**src/rtl/ws2812_frame_sched_if.sv**
```systemverilog
// Pixel-word valid/ready handshake between the frame scheduler (master)
// and the WS2812B bit serializer (slave).
interface ws2812_frame_sched_if;
  logic [23:0] pixelData;
  logic        pixelValid;
  logic        pixelReady;

  modport master (output pixelData, output pixelValid, input pixelReady);
  modport slave  (input pixelData, input pixelValid, output pixelReady);
endinterface

```
**src/rtl/ws2812_frame_sched.sv**
```systemverilog
// WS2812B frame scheduler: snapshots a frame, streams it one GRB word at a time,
// then holds off for the latch gap. Define WS2812_BRIGHT_EN for per-channel attenuation.
//
// state | meaning
// IDLE  | waiting for tenHzIn or a pending request
// SEND  | streaming shadow pixels over the valid/ready handshake
// LATCH | counting down the WS2812B reset gap after the last pixel
module ws2812_frame_sched #(
  parameter int NUM_LEDS     = 4,
  parameter int LATCH_CYCLES = 6000
) (
  input  logic                      clk,
  input  logic                      reset,
  ws2812_frame_sched_if.master      pix,
  input  logic [24*NUM_LEDS-1:0]    frameIn,
  input  logic                      tenHzIn,
`ifdef WS2812_BRIGHT_EN
  input  logic [2:0]                brightShift,
`endif
  output logic                      busy,
  output logic                      frameDone,
  output logic                      overrun
);

  localparam int IDX_W = (NUM_LEDS > 1) ? $clog2(NUM_LEDS) : 1;
  localparam int CNT_W = (LATCH_CYCLES > 1) ? $clog2(LATCH_CYCLES) : 1;
  localparam logic [IDX_W-1:0] LAST_IDX = IDX_W'(NUM_LEDS - 1);

  typedef enum logic [1:0] {IDLE, SEND, LATCH} stateT;

  stateT                   state, stateNext;
  logic [24*NUM_LEDS-1:0]  shadow, shadowNext;
  logic [IDX_W-1:0]        index, indexNext, nextIdx;
  logic [CNT_W-1:0]        counter, counterNext;
  logic                    pending, pendingNext;
  logic [23:0]             dataNext, firstWord, followWord;
  logic                    validNext, doneNext, overrunNext, accept;

  function automatic logic [23:0] pixelAt(input logic [24*NUM_LEDS-1:0] frame, input int idx);
    logic [24*NUM_LEDS-1:0] shifted;
    shifted = frame << (24 * idx);
    return shifted[24*NUM_LEDS-1 -: 24];
  endfunction

  assign accept  = pix.pixelValid && pix.pixelReady;
  assign nextIdx = (index == LAST_IDX) ? index : index + IDX_W'(1);
  assign busy    = (state != IDLE);

`ifdef WS2812_BRIGHT_EN
  logic [2:0] shiftReg, shiftNext;

  function automatic logic [23:0] attenuate(input logic [23:0] w, input logic [2:0] s);
    return {w[23:16] >> s, w[15:8] >> s, w[7:0] >> s};
  endfunction

  // First word uses the live shift; the rest use the value captured with the frame.
  assign firstWord  = attenuate(frameIn[24*NUM_LEDS-1 -: 24], brightShift);
  assign followWord = attenuate(pixelAt(shadow, int'(nextIdx)), shiftReg);
`else
  assign firstWord  = frameIn[24*NUM_LEDS-1 -: 24];
  assign followWord = pixelAt(shadow, int'(nextIdx));
`endif

  always_comb begin
    stateNext   = state;
    shadowNext  = shadow;
    indexNext   = index;
    counterNext = counter;
    pendingNext = pending;
    dataNext    = pix.pixelData;
    validNext   = pix.pixelValid;
    doneNext    = 1'b0;
    overrunNext = 1'b0;
`ifdef WS2812_BRIGHT_EN
    shiftNext   = shiftReg;
`endif
    case (state)
      IDLE: begin
        if (tenHzIn || pending) begin
          shadowNext  = frameIn;
          indexNext   = '0;
          pendingNext = 1'b0;
          dataNext    = firstWord;
          validNext   = 1'b1;
          stateNext   = SEND;
`ifdef WS2812_BRIGHT_EN
          shiftNext   = brightShift;
`endif
        end
      end
      SEND: begin
        if (accept) begin
          if (index == LAST_IDX) begin
            validNext   = 1'b0;
            counterNext = CNT_W'(LATCH_CYCLES - 1);
            stateNext   = LATCH;
          end else begin
            indexNext = nextIdx;
            dataNext  = followWord;
          end
        end
      end
      LATCH: begin
        // Leaving on the 1->0 step puts frameDone exactly LATCH_CYCLES after the last accept.
        if (counter <= CNT_W'(1)) begin
          counterNext = '0;
          doneNext    = 1'b1;
          stateNext   = IDLE;
        end else begin
          counterNext = counter - CNT_W'(1);
        end
      end
      default: stateNext = IDLE;
    endcase
    if (state != IDLE && tenHzIn) begin
      if (pending) overrunNext = 1'b1;
      else         pendingNext = 1'b1;
    end
  end

  always_ff @(posedge clk) begin
    if (reset) begin
      state          <= IDLE;
      shadow         <= '0;
      index          <= '0;
      counter        <= '0;
      pending        <= 1'b0;
      pix.pixelData  <= '0;
      pix.pixelValid <= 1'b0;
      frameDone      <= 1'b0;
      overrun        <= 1'b0;
`ifdef WS2812_BRIGHT_EN
      shiftReg       <= '0;
`endif
    end else begin
      state          <= stateNext;
      shadow         <= shadowNext;
      index          <= indexNext;
      counter        <= counterNext;
      pending        <= pendingNext;
      pix.pixelData  <= dataNext;
      pix.pixelValid <= validNext;
      frameDone      <= doneNext;
      overrun        <= overrunNext;
`ifdef WS2812_BRIGHT_EN
      shiftReg       <= shiftNext;
`endif
    end
  end

endmodule

```
**src/flat_wrapper.sv**
```systemverilog
// flat-port wrapper written by rule: the top's interface ports become plain ports
module ws2812_frame_sched_flat 
#(
  parameter int NUM_LEDS     = 4,
  parameter int LATCH_CYCLES = 6000
)
  (clk, reset, frameIn, tenHzIn, busy, frameDone, overrun, pix_pixelData, pix_pixelValid, pix_pixelReady);
  ws2812_frame_sched_if pix_i ();
  input  logic clk;
  input  logic reset;
  input  logic [24*NUM_LEDS-1:0] frameIn;
  input  logic tenHzIn;
  output logic busy;
  output logic frameDone;
  output logic overrun;
  output wire logic [$bits(pix_i.pixelData)-1:0] pix_pixelData;
  output wire logic [$bits(pix_i.pixelValid)-1:0] pix_pixelValid;
  input wire logic [$bits(pix_i.pixelReady)-1:0] pix_pixelReady;
  assign pix_pixelData = pix_i.pixelData;
  assign pix_pixelValid = pix_i.pixelValid;
  assign pix_i.pixelReady = pix_pixelReady;
  ws2812_frame_sched #(.NUM_LEDS(NUM_LEDS), .LATCH_CYCLES(LATCH_CYCLES)) u_core (.clk(clk), .reset(reset), .pix(pix_i), .frameIn(frameIn), .tenHzIn(tenHzIn), .busy(busy), .frameDone(frameDone), .overrun(overrun));
endmodule
```
**config.mk**
```make
export PLATFORM = ihp-sg13g2
export DESIGN_NAME = ws2812_frame_sched_flat
export DESIGN_NICKNAME = d
export VERILOG_FILES = /design/src/rtl/ws2812_frame_sched_if.sv /design/src/rtl/ws2812_frame_sched.sv /design/src/flat_wrapper.sv
export SDC_FILE = /design/constraint.sdc
export NUM_CORES = 1
export LEC_CHECK = 0
export CAP_MARGIN = 40
export CORE_MARGIN = 20
export CORE_UTILIZATION = 48
export CTS_CLUSTER_DIAMETER = 60
export DETAILED_ROUTE_END_ITERATION = 7
export DONT_BUFFER_PORTS = 1
export PLACE_DENSITY = 0.66
export SLEW_MARGIN = 20
export SYNTH_ARGS = -nofsm -noshare
export SYNTH_HDL_FRONTEND = slang
export SYNTH_SLANG_ARGS = --single-unit
export TNS_END_PERCENT = 10
```
**constraint.sdc**
```tcl
create_clock -name clk -period 1.6 [get_ports clk]
set_input_delay 0.16 -clock clk [delete_from_list [all_inputs] [get_ports clk]]
set_output_delay 0.16 -clock clk [all_outputs]
set_load 0.02 [all_outputs]
```
**ihp-sg13g2_excerpts/config.mk**
```make
# Excerpt of ihp-sg13g2/config.mk
# A value set with ?= is a default, which the design's own settings replace.
export DONT_USE_CELLS += \
sg13g2_lgcp_1 \
sg13g2_sighold \
sg13g2_slgcp_1 \
sg13g2_dfrbp_2
export MIN_ROUTING_LAYER    ?= Metal2
export MAX_ROUTING_LAYER    ?= Metal5
```
**ihp-sg13g2_excerpts/tech.lef**
```lef
# Excerpt of ihp-sg13g2/lef/sg13g2_tech.lef
LAYER Metal1
  TYPE ROUTING ;
  DIRECTION HORIZONTAL ;
  PITCH 0.42 ;
  WIDTH 0.16 ;
END Metal1
LAYER Metal2
  TYPE ROUTING ;
  DIRECTION VERTICAL ;
  PITCH 0.48 ;
  WIDTH 0.20 ;
END Metal2
LAYER Metal3
  TYPE ROUTING ;
  DIRECTION HORIZONTAL ;
  PITCH 0.42 ;
  WIDTH 0.20 ;
END Metal3
LAYER Metal4
  TYPE ROUTING ;
  DIRECTION VERTICAL ;
  PITCH 0.48 ;
  WIDTH 0.20 ;
END Metal4
LAYER Metal5
  TYPE ROUTING ;
  DIRECTION HORIZONTAL ;
  PITCH 0.42 ;
  WIDTH 0.20 ;
END Metal5
# Excerpt of ihp-sg13g2/lef/sg13g2_stdcell.lef
SITE CoreSite
  CLASS CORE ;
  SIZE 0.48 BY 3.78 ;
END CoreSite
```
**ihp-sg13g2_excerpts/setRC.tcl**
```tcl
# Excerpt of ihp-sg13g2/setRC.tcl
# Resistance in kohm and capacitance in pF, per um of wire. Final timing uses extracted values instead.
set_layer_rc -layer Metal2 -resistance 2.53519E-03 -capacitance 1.69121E-04
set_layer_rc -layer Metal3 -resistance 1.54329E-03 -capacitance 1.82832E-04
set_layer_rc -layer Metal4 -resistance 6.31424E-04 -capacitance 1.66454E-04
set_layer_rc -layer Metal5 -resistance 6.84051E-04 -capacitance 8.57431E-05
set_wire_rc -signal -resistance 2.07259E-03 -capacitance 1.73072E-04
set_wire_rc -clock -resistance 2.48603E-03 -capacitance 1.44812E-04
```
**ihp-sg13g2_excerpts/cells.lib**
```liberty
/* An excerpt, not the whole library; the values are those that the flow read. Cells: for some kinds
   of gate, the type with the most instances after synthesis (run 1). It also covers part of the
   worst setup path after layout (run 1). Delay tables are given for some arcs of that path. Other
   cells, attributes and tables are omitted. */
/* ihp-sg13g2/lib/sg13g2_stdcell_typ_1p20V_25C.lib */
library (sg13g2_stdcell_typ_1p20V_25C) {
  delay_model : table_lookup;
  capacitive_load_unit (1,pf);
  leakage_power_unit : "1pW";
  time_unit : "1ns";
  voltage_unit : "1V";
  nom_temperature : 25;
  nom_voltage : 1.2;
  operating_conditions (sg13g2_stdcell_typ_1p20V_25C) {
    process : 1;
    temperature : 25;
    voltage : 1.2;
  }
  lu_table_template (TIMING_DELAY_7x7ds1) {
    variable_1 : input_net_transition;
    variable_2 : total_output_net_capacitance;
  }
  cell (sg13g2_a21oi_1) {
    area : 9.072;
    cell_leakage_power : 114.477;
    pin (Y) {
      direction : "output";
      function : "!((A1*A2)+B1)";
      max_capacitance : 0.3;
      timing () {
        related_pin : "A2";
        timing_sense : negative_unate;
        timing_type : combinational;
        cell_rise (TIMING_DELAY_7x7ds1) {
          index_1 ("0.0186, 0.0966, 0.174, 0.3294, 0.6408, 1.263, 2.5074");
          index_2 ("0.001, 0.0234, 0.039, 0.0648, 0.108, 0.18, 0.3");
          values ( \
            "0.0549455, 0.186451, 0.276798, 0.42621, 0.675843, 1.09195, 1.7847", \
            "0.0831245, 0.219637, 0.310125, 0.459486, 0.709508, 1.12567, 1.81979", \
            "0.100136, 0.247476, 0.338835, 0.488364, 0.738427, 1.15533, 1.84734", \
            "0.12236, 0.296557, 0.393826, 0.546295, 0.796906, 1.21322, 1.90683", \
            "0.149599, 0.375366, 0.487611, 0.654506, 0.914106, 1.33362, 2.02739", \
            "0.180584, 0.486707, 0.627909, 0.826543, 1.11728, 1.56075, 2.26428", \
            "0.221985, 0.635455, 0.826465, 1.08257, 1.43728, 1.94731, 2.70578" \
          );
        }
      }
    }
    pin (A1) {
      direction : "input";
      capacitance : 0.00301392;
    }
    pin (A2) {
      direction : "input";
      capacitance : 0.00304949;
    }
    pin (B1) {
      direction : "input";
      capacitance : 0.00287829;
    }
  }
  cell (sg13g2_buf_1) {
    area : 7.2576;
    cell_leakage_power : 110.317;
    pin (X) {
      direction : "output";
      function : "A";
      max_capacitance : 0.3;
    }
    pin (A) {
      direction : "input";
      capacitance : 0.00226339;
    }
  }
  cell (sg13g2_dfrbpq_1) {
    area : 48.9888;
    cell_leakage_power : 510.516;
    pin (Q) {
      direction : "output";
      function : "IQ";
      max_capacitance : 0.3;
    }
    pin (CLK) {
      direction : "input";
      capacitance : 0.00276968;
    }
    pin (D) {
      direction : "input";
      capacitance : 0.00141962;
    }
    pin (RESET_B) {
      direction : "input";
      capacitance : 0.00508666;
    }
    ff (IQ,IQN) {
      clear : "RESET_B'";
      clocked_on : "CLK";
      next_state : "D";
    }
  }
  cell (sg13g2_dlygate4sd3_1) {
    area : 16.3296;
    pin (X) {
      direction : "output";
      function : "A";
      max_capacitance : 0.3;
      timing () {
        related_pin : "A";
        timing_sense : positive_unate;
        timing_type : combinational;
        cell_fall (TIMING_DELAY_7x7ds1) {
          index_1 ("0.0186, 0.0966, 0.174, 0.3294, 0.6408, 1.263, 2.5074");
          index_2 ("0.001, 0.0234, 0.039, 0.0648, 0.108, 0.18, 0.3");
          values ( \
            "0.35893, 0.437052, 0.476526, 0.536837, 0.634141, 0.794506, 1.061", \
            "0.402075, 0.480173, 0.51913, 0.579847, 0.677245, 0.837373, 1.10383", \
            "0.438218, 0.516379, 0.555918, 0.616099, 0.71346, 0.873871, 1.14025", \
            "0.499116, 0.577275, 0.61644, 0.677031, 0.774362, 0.93469, 1.20117", \
            "0.593103, 0.671387, 0.710501, 0.770994, 0.868489, 1.02876, 1.29527", \
            "0.727564, 0.805561, 0.84478, 0.905353, 1.00285, 1.16316, 1.42966", \
            "0.90967, 0.988401, 1.02775, 1.08858, 1.18601, 1.34632, 1.61288" \
          );
        }
      }
    }
    pin (A) {
      direction : "input";
      capacitance : 0.00150175;
    }
  }
  cell (sg13g2_nand2_1) {
    area : 7.2576;
    cell_leakage_power : 81.2456;
    pin (Y) {
      direction : "output";
      function : "!(A*B)";
      max_capacitance : 0.3;
    }
    pin (A) {
      direction : "input";
      capacitance : 0.00288593;
    }
    pin (B) {
      direction : "input";
      capacitance : 0.00297812;
    }
  }
}
```
# == Cells and area after synthesis (run 1), for the excerpt's cell types ==
# synth_cell_usage
lib_cell,count,area_um2
nand2_1,201,1458.8
a21oi_1,142,1288.2
dfrbpq_1,117,5731.7
buf_1,44,319.3
other types (20),186,1756.3
total,690,10554.3

# == Cell delays on the worst setup path of the routed design (run 1) ==
# Extracted parasitics: loads include the wires, and delays are computed at the effective capacitance, not at the whole load.
# layout_launch
kind,input-to-reg
input_arrival_ns,0.1600
# layout_arcs
lib_cell,pins,edge_in_out,input_wire_delay_ns,in_slew_ns,output_load_pF,arc_delay_ns
dlygate4sd3_1,A -> X,fall -> fall,0.0001,0.0001,0.0128,0.3896
nor2_1,A -> Y,fall -> rise,0.0003,0.0665,0.0145,0.1382
nand2b_2,A_N -> Y,rise -> rise,0.0001,0.1357,0.0242,0.1558
buf_1,A -> X,rise -> rise,0.0001,0.0664,0.0355,0.1695
buf_1,A -> X,rise -> rise,0.0005,0.1500,0.0281,0.1771
nand2_1,B -> Y,rise -> fall,0.0001,0.1209,0.0044,0.0808
a21oi_1,A2 -> Y,fall -> rise,0.0000,0.0470,0.0045,0.0858
dlygate4sd3_1,A -> X,rise -> rise,0.0000,0.0643,0.0025,0.3741
# layout_capture
arrival_time_ns,1.7321
t_required_ns,1.8424
setup_slack_ns,0.1103

==> results of run 1 <==
[sequential cells by signal, summed over array words and instances, names as in the netlist]
| name | count |
|---|---|
| u_core.shadow | 72 |
| u_core.pix.pixelData | 24 |
| u_core.counter | 13 |
| u_core.index | 2 |
| u_core.state | 2 |
| u_core.frameDone | 1 |
| u_core.overrun | 1 |
| u_core.pending | 1 |
| u_core.pix.pixelValid | 1 |
[where the power goes]
| group | switching [W] | total, W | internal, W |
|---|---|---|---|
| sequential | 0.000107 | 0.00431 | 0.00420 |
| clock | 0.00117 | 0.00414 | 0.00298 |
| combinational | 0.000341 | 0.000666 | 0.000325 |
[critical path: stages]
cell and delay [ps]:
dlygate4sd3_1 390, nor2_1 140, nand2b_2 160, buf_1 170, buf_1 180, nand2_1 80
a21oi_1 90, dlygate4sd3_1 370
[per-stage QoR]
step / hold WS [ps] / instances / power [W]
after detailed placement: 253 / 804 / 0.00476
after floorplan: 244 / 806 / 0.00465
after global placement: 255 / 804 / 0.00474
after global routing: 91.6 / 1010 / 0.00940
final: 26.2 / 1010 / 0.00911
after CTS: 48.7 / 994 / 0.00913
[synth_stat cells]
cell and n:
o21ai_1 35, nor3_1 13, or3_1 3, buf_1 44
a21oi_1 142, or4_1 3, tiehi 1, nand4_1 1
or2_1 3, buf_4 1, a22oi_1 2, nor4_2 1
nor2_2 1, nand3b_1 2, dfrbpq_1 117, nand3_1 2
nand2b_1 7, nor4_1 1, nand2_1 201, buf_2 16
inv_1 25, nor2_1 17, a221oi_1 24, nor2b_1 28
[worst paths after layout]
path                            cells after the start            endpoint  slack (ps)
worst min register to register                      2   u_core.shadow[55]         300
worst min-delay path                                3  u_core.counter[11]          30
worst max register to register                      7   u_core.shadow[34]         120
worst max-delay path                                8    u_core.shadow[4]         110
[repair_timing]
| item | 4_1_cts | 5_1_grt |
|---|---|---|
| hold endpoints to repair | 115 | 0 |
| setup buffers | 0 | 3 |
| setup endpoints to repair | 0 | 24 |
| resized for setup | 0 | 7 |
| hold buffers | 130 | 0 |
[kinds of logic (layout without fill, tap and decap cells)]
kind of cell,count (synthesis),after routing,share of synthesized area [%]
other,1,117,0.0688
AO/OA/AOI/OAI,203,203,18.7
flip-flops,117,117,54.3
buffers and inverters,86,290,5.83
AND/OR/NAND/NOR,283,283,21.1
[routing by layer]
| metal | share of wire [%] | vias up | track usage (%) |
|---|---|---|---|
| Metal2 | 52 | 2542 | 23.3 |
| Metal4 | 2.9 | 0 | 0 |
| Metal5 | 0 | - | 0 |
| Metal3 | 45 | 126 | 14.8 |
| Metal1 | - | 2922 | - |
[cell type report]
| class | count | area (sq um) | share of cell area [%] |
|---|---|---|---|
| Clock buffer | 49 | 1500 | 9.91 |
| Clock inverter | 11 | 59.9 | 0.394 |
| Inverter | 25 | 136 | 0.897 |
| Multi-Input combinational cell | 486 | 4220 | 27.8 |
| Sequential cell | 117 | 5730 | 37.8 |
| Tie cell | 117 | 849 | 5.59 |
| Timing Repair Buffer | 205 | 2670 | 17.6 |
==> out/results.ini, run 1 <==
[drt]
via_count=5590
metal4WireLength_um=713
route.detailed.drc=0
first_pass_iters=5
ant_nets=0
via_per_inst=5.53
wl_per_cell_um=24.6
wirelength_metal2_mm=12.9
wl_metal3_mm=11.2
drt_iter0_markers=283
routed_wl_mm=24.8

[clock_tree]
clk_pin_slew_ps=30
cts_tree=done
root_buffer=buf_8
htree_levels=5
insertion_delay_ps=360
cts_buffers=49
clock_sink_count=117
clockBufferDepth=3

[layout]
stdcell_area_sq_um=15200
fillerInstances=965
drive_above_1_share_pct=5.84
diodes=0
nNetsFinal=1101
final_cell_mix=nand2_1, a21oi_1, dlygate4sd3_1, dfrbpq_1, tiehi
syn_to_final_growth_pct=43.8
final_common_cell=nand2_1
final_util_pct=71.5

[global_route]
grt_first_pass_wirelength_mm=37.9
grt_usage_pct=9.28
antenna_found_initial=0
grt_max_degree=74
first_global_vias=5710
grt_overflow=0

[setup_path]
crit_path_end_kind=flip-flop
cp-start-kind=primary input
worstReg2RegStart=u_core.state[1]
crit_fanout=7
crit_path_start=tenHzIn
critical_path_class=in -> reg
critPathRequiredTime_ps=1840
crit_arrival_ps=1730

[worst_hold_path]
worstHoldPathType=in -> reg
min_from=reset

[sta]
fin_crit_ps=1490
max_freq_mhz=671
skew_ps=6.03
tns_ps=0
slew_headroom_pct=85.4
drv_fanout=1
final_hold_viol_count=0
setup_viol=0
setup_slack_ps=110
finalCritPeriodShare_pct=93.1
worst_pin_slew_ps=367
rsz0062_at_grt=false
drv_slew=0

[job]
maxCapViolations=0

[yosys]
ys_seq_elements=117
yosysTopAreaCell=dfrbpq_1
yosys-top-cells-area=dfrbpq_1, nand2_1, a21oi_1
yosysWarningCount=1
synth_area_sq_um=10600
netlist-cell-type-count=24
ys_seq_area_share_pct=54.3
synth.top_cell.area_share_pct=54.3
syn-instance-count=690
syn_avg_cell_area_sq_um=15.3

[pwr]
power.density_nw_per_um2=601
ir_worst_vdd_uv=47800
leakagePower_nw=499

[place]
dpl.hpwl_mm=16.7
place_area_sq_um=11300
gp_congestion=0.566
pre_cts_ws_ps=185
port_buffers=0

[floorplan]
die_w_um=188
rows=38
die-area_sq_um=35500
initial_core_util_pct=49.7
core_sq_um=21200
tapCellCount=0
fp.dieH_um=188
io_pins=128

[run_status]
violations=fanout limit
outcome=finished with violations

Note: power is estimated with default switching activity, not from simulation.
==> run 2: changes to the inputs <==
==> constraint.sdc (replaced) <==
create_clock -name clk -period 1.4 [get_ports clk]
set_input_delay 0.14 -clock clk [delete_from_list [all_inputs] [get_ports clk]]
set_output_delay 0.14 -clock clk [all_outputs]
set_load 0.02 [all_outputs]
==> run 2 against run 1 <==
  * The run still ends with fanout limit unresolved
  * Clock-buffer cell count unchanged
  * Worst hold slack better by 27 ps
  * Sequential share of layout area up 0.92 points
  * Core utilization down 1.7 points
  * Power up 14%
  * Combinational power up 12%
  * Global-route usage down 0.46 points
==> out/results.ini, run 2 (synthesis results as in run 1) <==
[layout]
nNetsFinal=1072
drive_above_1_share_pct=7.34
final_cell_mix=nand2_1, a21oi_1, tiehi, dfrbpq_1, dlygate4sd3_1
regMostFlops=u_core.shadow
final_util_pct=69.8
syn_to_final_growth_pct=40.4
diodes=0
final_common_cell=nand2_1
reg_top3=u_core.shadow (72), u_core.pix.pixelData (24), u_core.counter (13)
largest_register_ffs=72

[sta]
drv_fanout=2
tns_ps=0
holdWs_ps=53.4
fin_crit_ps=1320
setup_viol=0
final_hold_viol_count=0
skew_ps=5.19
slew_headroom_pct=89.4
max_freq_mhz=756
finalCritPeriodShare_pct=94.5
drv_slew=0
worst_pin_slew_ps=265
rsz0062_at_grt=true

[drt]
wl_per_cell_um=25.0
first_pass_iters=4
via_per_inst=5.51
drt_iter0_markers=326
via_count=5409
routed_wl_mm=24.5
ant_nets=0
route.detailed.drc=0

[pwr]
total_power_w=0.0104
power.density_nw_per_um2=703
ir_worst_vdd_uv=11800
leakagePower_nw=515

[run_status]
outcome=finished with violations
violations=fanout limit

[floorplan]
core_sq_um=21200
die_w_um=188
fp.dieH_um=188
tapCellCount=0
io_pins=128
die-area_sq_um=35500
rows=38
initial_core_util_pct=49.7

[job]
maxCapViolations=0

[clock_tree]
cts_buffers=49
clockBufferDepth=3
clk_pin_slew_ps=20
root_buffer=buf_8
cts_tree=done
insertion_delay_ps=370
htree_levels=5
clock_sink_count=117

[global_route]
grt_overflow=0
grt_first_pass_wirelength_mm=35.7
grt_usage_pct=8.82
grt_max_degree=118
first_global_vias=5410
antenna_found_initial=0

[setup_path]
crit_arrival_ps=1570
crit_path_end_kind=flip-flop
worstRegToRegCells=5
cp-start-kind=flip-flop
critPathRequiredTime_ps=1650
crit_fanout=7
critical_path_class=reg -> reg

[worst_hold_path]
worstHoldPathType=in -> reg
min_path_cells=4

[place]
dpl.hpwl_mm=17.2
port_buffers=0
gp_congestion=0.566

==> run 2: cell types whose count changed in the layout (fill, tap and decap cells not counted), sizes merged <==
cell	delta
buf	-3
dlygate4sd3	-26
==> run 2: critical path: stages, from the launching register on <==
cell	delay [ps]
dfrbpq_1	190
nand2b_1	240
or2_2	250
a21oi_1	110
nor2_1	40
dlygate4sd3_1	370
==> run 2: worst paths after layout <==
| kind | from | to | slack [ps] |
|---|---|---|---|
| max | u_core.state[1] | u_core.pix.pixelValid | 80 |
| min | pix_pixelReady | u_core.counter[12] | 50 |
| max reg2reg | u_core.state[1] | u_core.pix.pixelValid | 80 |
| min reg2reg | u_core.shadow[22] | u_core.shadow[22] | 300 |
==> run 2: per-layer routing <==
layer / part of all wire (%) / vias up / GRT usage, % / routed length, um
Metal2: 53 / 2448 / 21.3 / 13000
Metal3: 45 / 98 / 14.7 / 11100
Metal5: 0 / - / 0 / 0
Metal4: 1.8 / 0 / 0 / 452
Metal1: - / 2863 / - / -
==> run 2: layout make-up <==
type | instances | area, sq um
Sequential cell | 117 | 5730
Inverter | 25 | 136
Fill cell | 987 | 6420
Tie cell | 117 | 849
Multi-Input combinational cell | 486 | 4210
Timing Repair Buffer | 176 | 2330
Clock inverter | 11 | 59.9
Clock buffer | 49 | 1500
==> run 2: repair_timing <==
item	CTS	global route
gates resized for setup	0	8
endpoints found under the setup margin	0	21
endpoints found under the hold margin	115	109
setup buffers	0	3
hold buffers	50	55
==> run 2: power by group <==
part / internal [W] / switching (W)
Clock: 0.00340 / 0.00134
Combinational: 0.000351 / 0.000396
Sequential: 0.00480 / 0.000123
==> run 2: stage by stage <==
stage,instances,area [sq um],worst slack [ps]
global route,981,14800,-21.3
floorplan,806,11400,257
finish,981,14800,77.6
global placement,813,11500,76.9
detailed placement,813,11500,77.5
CTS,923,13800,32.5
==> run 3: changes to the inputs <==
--- a/config.mk
+++ b/config.mk
@@ -9,6 +9,7 @@
 export CORE_MARGIN = 20
 export CORE_UTILIZATION = 48
 export CTS_CLUSTER_DIAMETER = 60
+export CTS_CLUSTER_SIZE = 7
 export DETAILED_ROUTE_END_ITERATION = 7
 export DONT_BUFFER_PORTS = 1
 export PLACE_DENSITY = 0.66
==> constraint.sdc (replaced) <==
create_clock -name clk -period 1.4 [get_ports clk]
set_input_delay 0.14 -clock clk [delete_from_list [all_inputs] [get_ports clk]]
set_output_delay 0.14 -clock clk [all_outputs]
set_load 0.1 [all_outputs]
==> run 3 against run 2 <==
  * The flow still finishes with violations (fanout limit)
  * Flip-flop and latch count did not move
  * Global-route usage rose by 0.088 points
  * Clock-buffer cell count did not move
  * Power rose by 2.4%
  * Sequential power fell by 1%
==> out/results.ini, run 3 (synthesis results as in run 1) <==
[layout]
reg_top3=u_core.shadow (72), u_core.pix.pixelData (24), u_core.counter (13)
syn_to_final_growth_pct=41.9
diodes=0
largest_register_ffs=72
final_cells=999
stdcell_area_sq_um=15000
final_common_cell=nand2_1
final_util_pct=70.5
final_cell_mix=nand2_1, a21oi_1, tiehi, dfrbpq_1, dlygate4sd3_1
drive_above_1_share_pct=6.81
nNetsFinal=1090
regMostFlops=u_core.shadow

[clock_tree]
clockBufferDepth=3
cts_buffers=49
cts_setup_buffers=0
cts_tree=done
clock_sink_count=117
insertion_delay_ps=370
root_buffer=buf_8
clk_pin_slew_ps=20
htree_levels=5

[pwr]
ir_worst_vdd_uv=8300
power.density_nw_per_um2=712
leakagePower_nw=498

[setup_path]
crit_path_frequent_cell=o21ai_1
cpMaxStageDelayCell=nor4_2
cpPeakStageDelay_ps=360
worstReg2RegStart=u_core.counter[7]
cp-start-kind=flip-flop
r2r_slack_ps=120
critPathRequiredTime_ps=1640
crit_fanout=8
crit_path_end_kind=flip-flop
worstRegToRegCells=5
r2r-end=u_core.counter[3]
crit_arrival_ps=1520
path_cells=or4_1 > nor4_2 > o21ai_1 > a21oi_1 > o21ai_1
critical_path_class=reg -> reg

[sta]
fin_crit_ps=1280
final_hold_viol_count=0
rsz0062_at_grt=false
skew_ps=10.6
drv_slew=0
finalCritPeriodShare_pct=91.6
tns_ps=0
worst_pin_slew_ps=440
drv_fanout=2
slew_headroom_pct=82.5
setup_slack_ps=118
setup_viol=0
max_freq_mhz=780

[place]
pre_cts_ws_ps=123
port_buffers=0
dpl.hpwl_mm=17.3
gp_congestion=0.575
place_area_sq_um=11700
place_inst=836

[global_route]
antenna_found_initial=0
grt_first_pass_wirelength_mm=36.3
grt_overflow=0
first_global_vias=5677
grt_usage_pct=8.91
grt_max_degree=118

[floorplan]
tapCellCount=0
fp.dieH_um=188
rows=38
io_pins=128
initial_core_util_pct=49.7
die_w_um=188
die-area_sq_um=35500
core_sq_um=21200

[worst_hold_path]
min_path_cells=4
holdPathEnd=u_core.index[1]
min_from=pix_pixelReady
worstHoldPathType=in -> reg

[drt]
drt_iter0_markers=292
metal4WireLength_um=435
wl_metal3_mm=11.1
wl_per_cell_um=23.8
wirelength_metal2_mm=12.3
route.detailed.drc=0
via_count=5409
first_pass_iters=4
via_per_inst=5.41
ant_nets=0
routed_wl_mm=23.8
highest_layer=Metal5

[run_status]
violations=fanout limit
outcome=finished with violations

[job]
maxCapViolations=0

-- run 3: worst max-delay path by stage --
| stage | startpoint | endpoint | slack (ps) | cells past startpoint |
|---|---|---|---|---|
| global placement | u_core.counter[7] | u_core.counter[7] | 160 | 5 |
| global route | u_core.counter[7] | u_core.counter[7] | 2 | 5 |
| CTS | u_core.index[0] | u_core.pix.pixelValid | 50 | 5 |
| finish | u_core.counter[7] | u_core.counter[3] | 120 | 5 |
| detailed placement | u_core.counter[7] | u_core.counter[3] | 120 | 5 |
| floorplan | u_core.pix.pixelValid | u_core.counter[7] | 130 | 5 |
-- run 3: repair_timing --
action | CTS | global route
hold endpoints to repair | 115 | 111
hold buffers | 65 | 38
gates resized for setup | 0 | 3
endpoints found under the setup margin | 0 | 1
-- run 3: final cells by class --
type                    count  area (sq um)
clock buffers              49          1500
tie cells                 117           849
repair buffers            194          2490
fillers                  1009          6260
clock inverters            11          59.9
inverters                  25           136
flip-flops and latches    117          5730
multi-input cells         486          4200
-- run 3: critical path: cells and delay by family (launching register included) --
family	cells	cell delay, ps
AO/OA/AOI/OAI	3	300
AND/OR/NAND/NOR	2	640
flip-flops	1	220
-- run 3: metrics by stage --
stage                     hold WS, ps  total power [W]
after floorplan                   224          0.00553
after global placement            239          0.00571
after global routing             35.3           0.0110
after CTS                        -151           0.0106
final                            35.3           0.0107
after detailed placement          239          0.00573
-- run 3: per-layer routing --
layer   GRT usage [%]  vias to the layer above
Metal1              -                     2897
Metal2           21.0                     2423
Metal3           15.1                       84
Metal4          0.251                        5
Metal5              0                        -
-- run 3: report_power, final --
part,internal (W),switching [W]
combinational,0.000381,0.000671
sequential,0.00480,0.0000709
clock,0.00340,0.00134
total,0.00858,0.00208
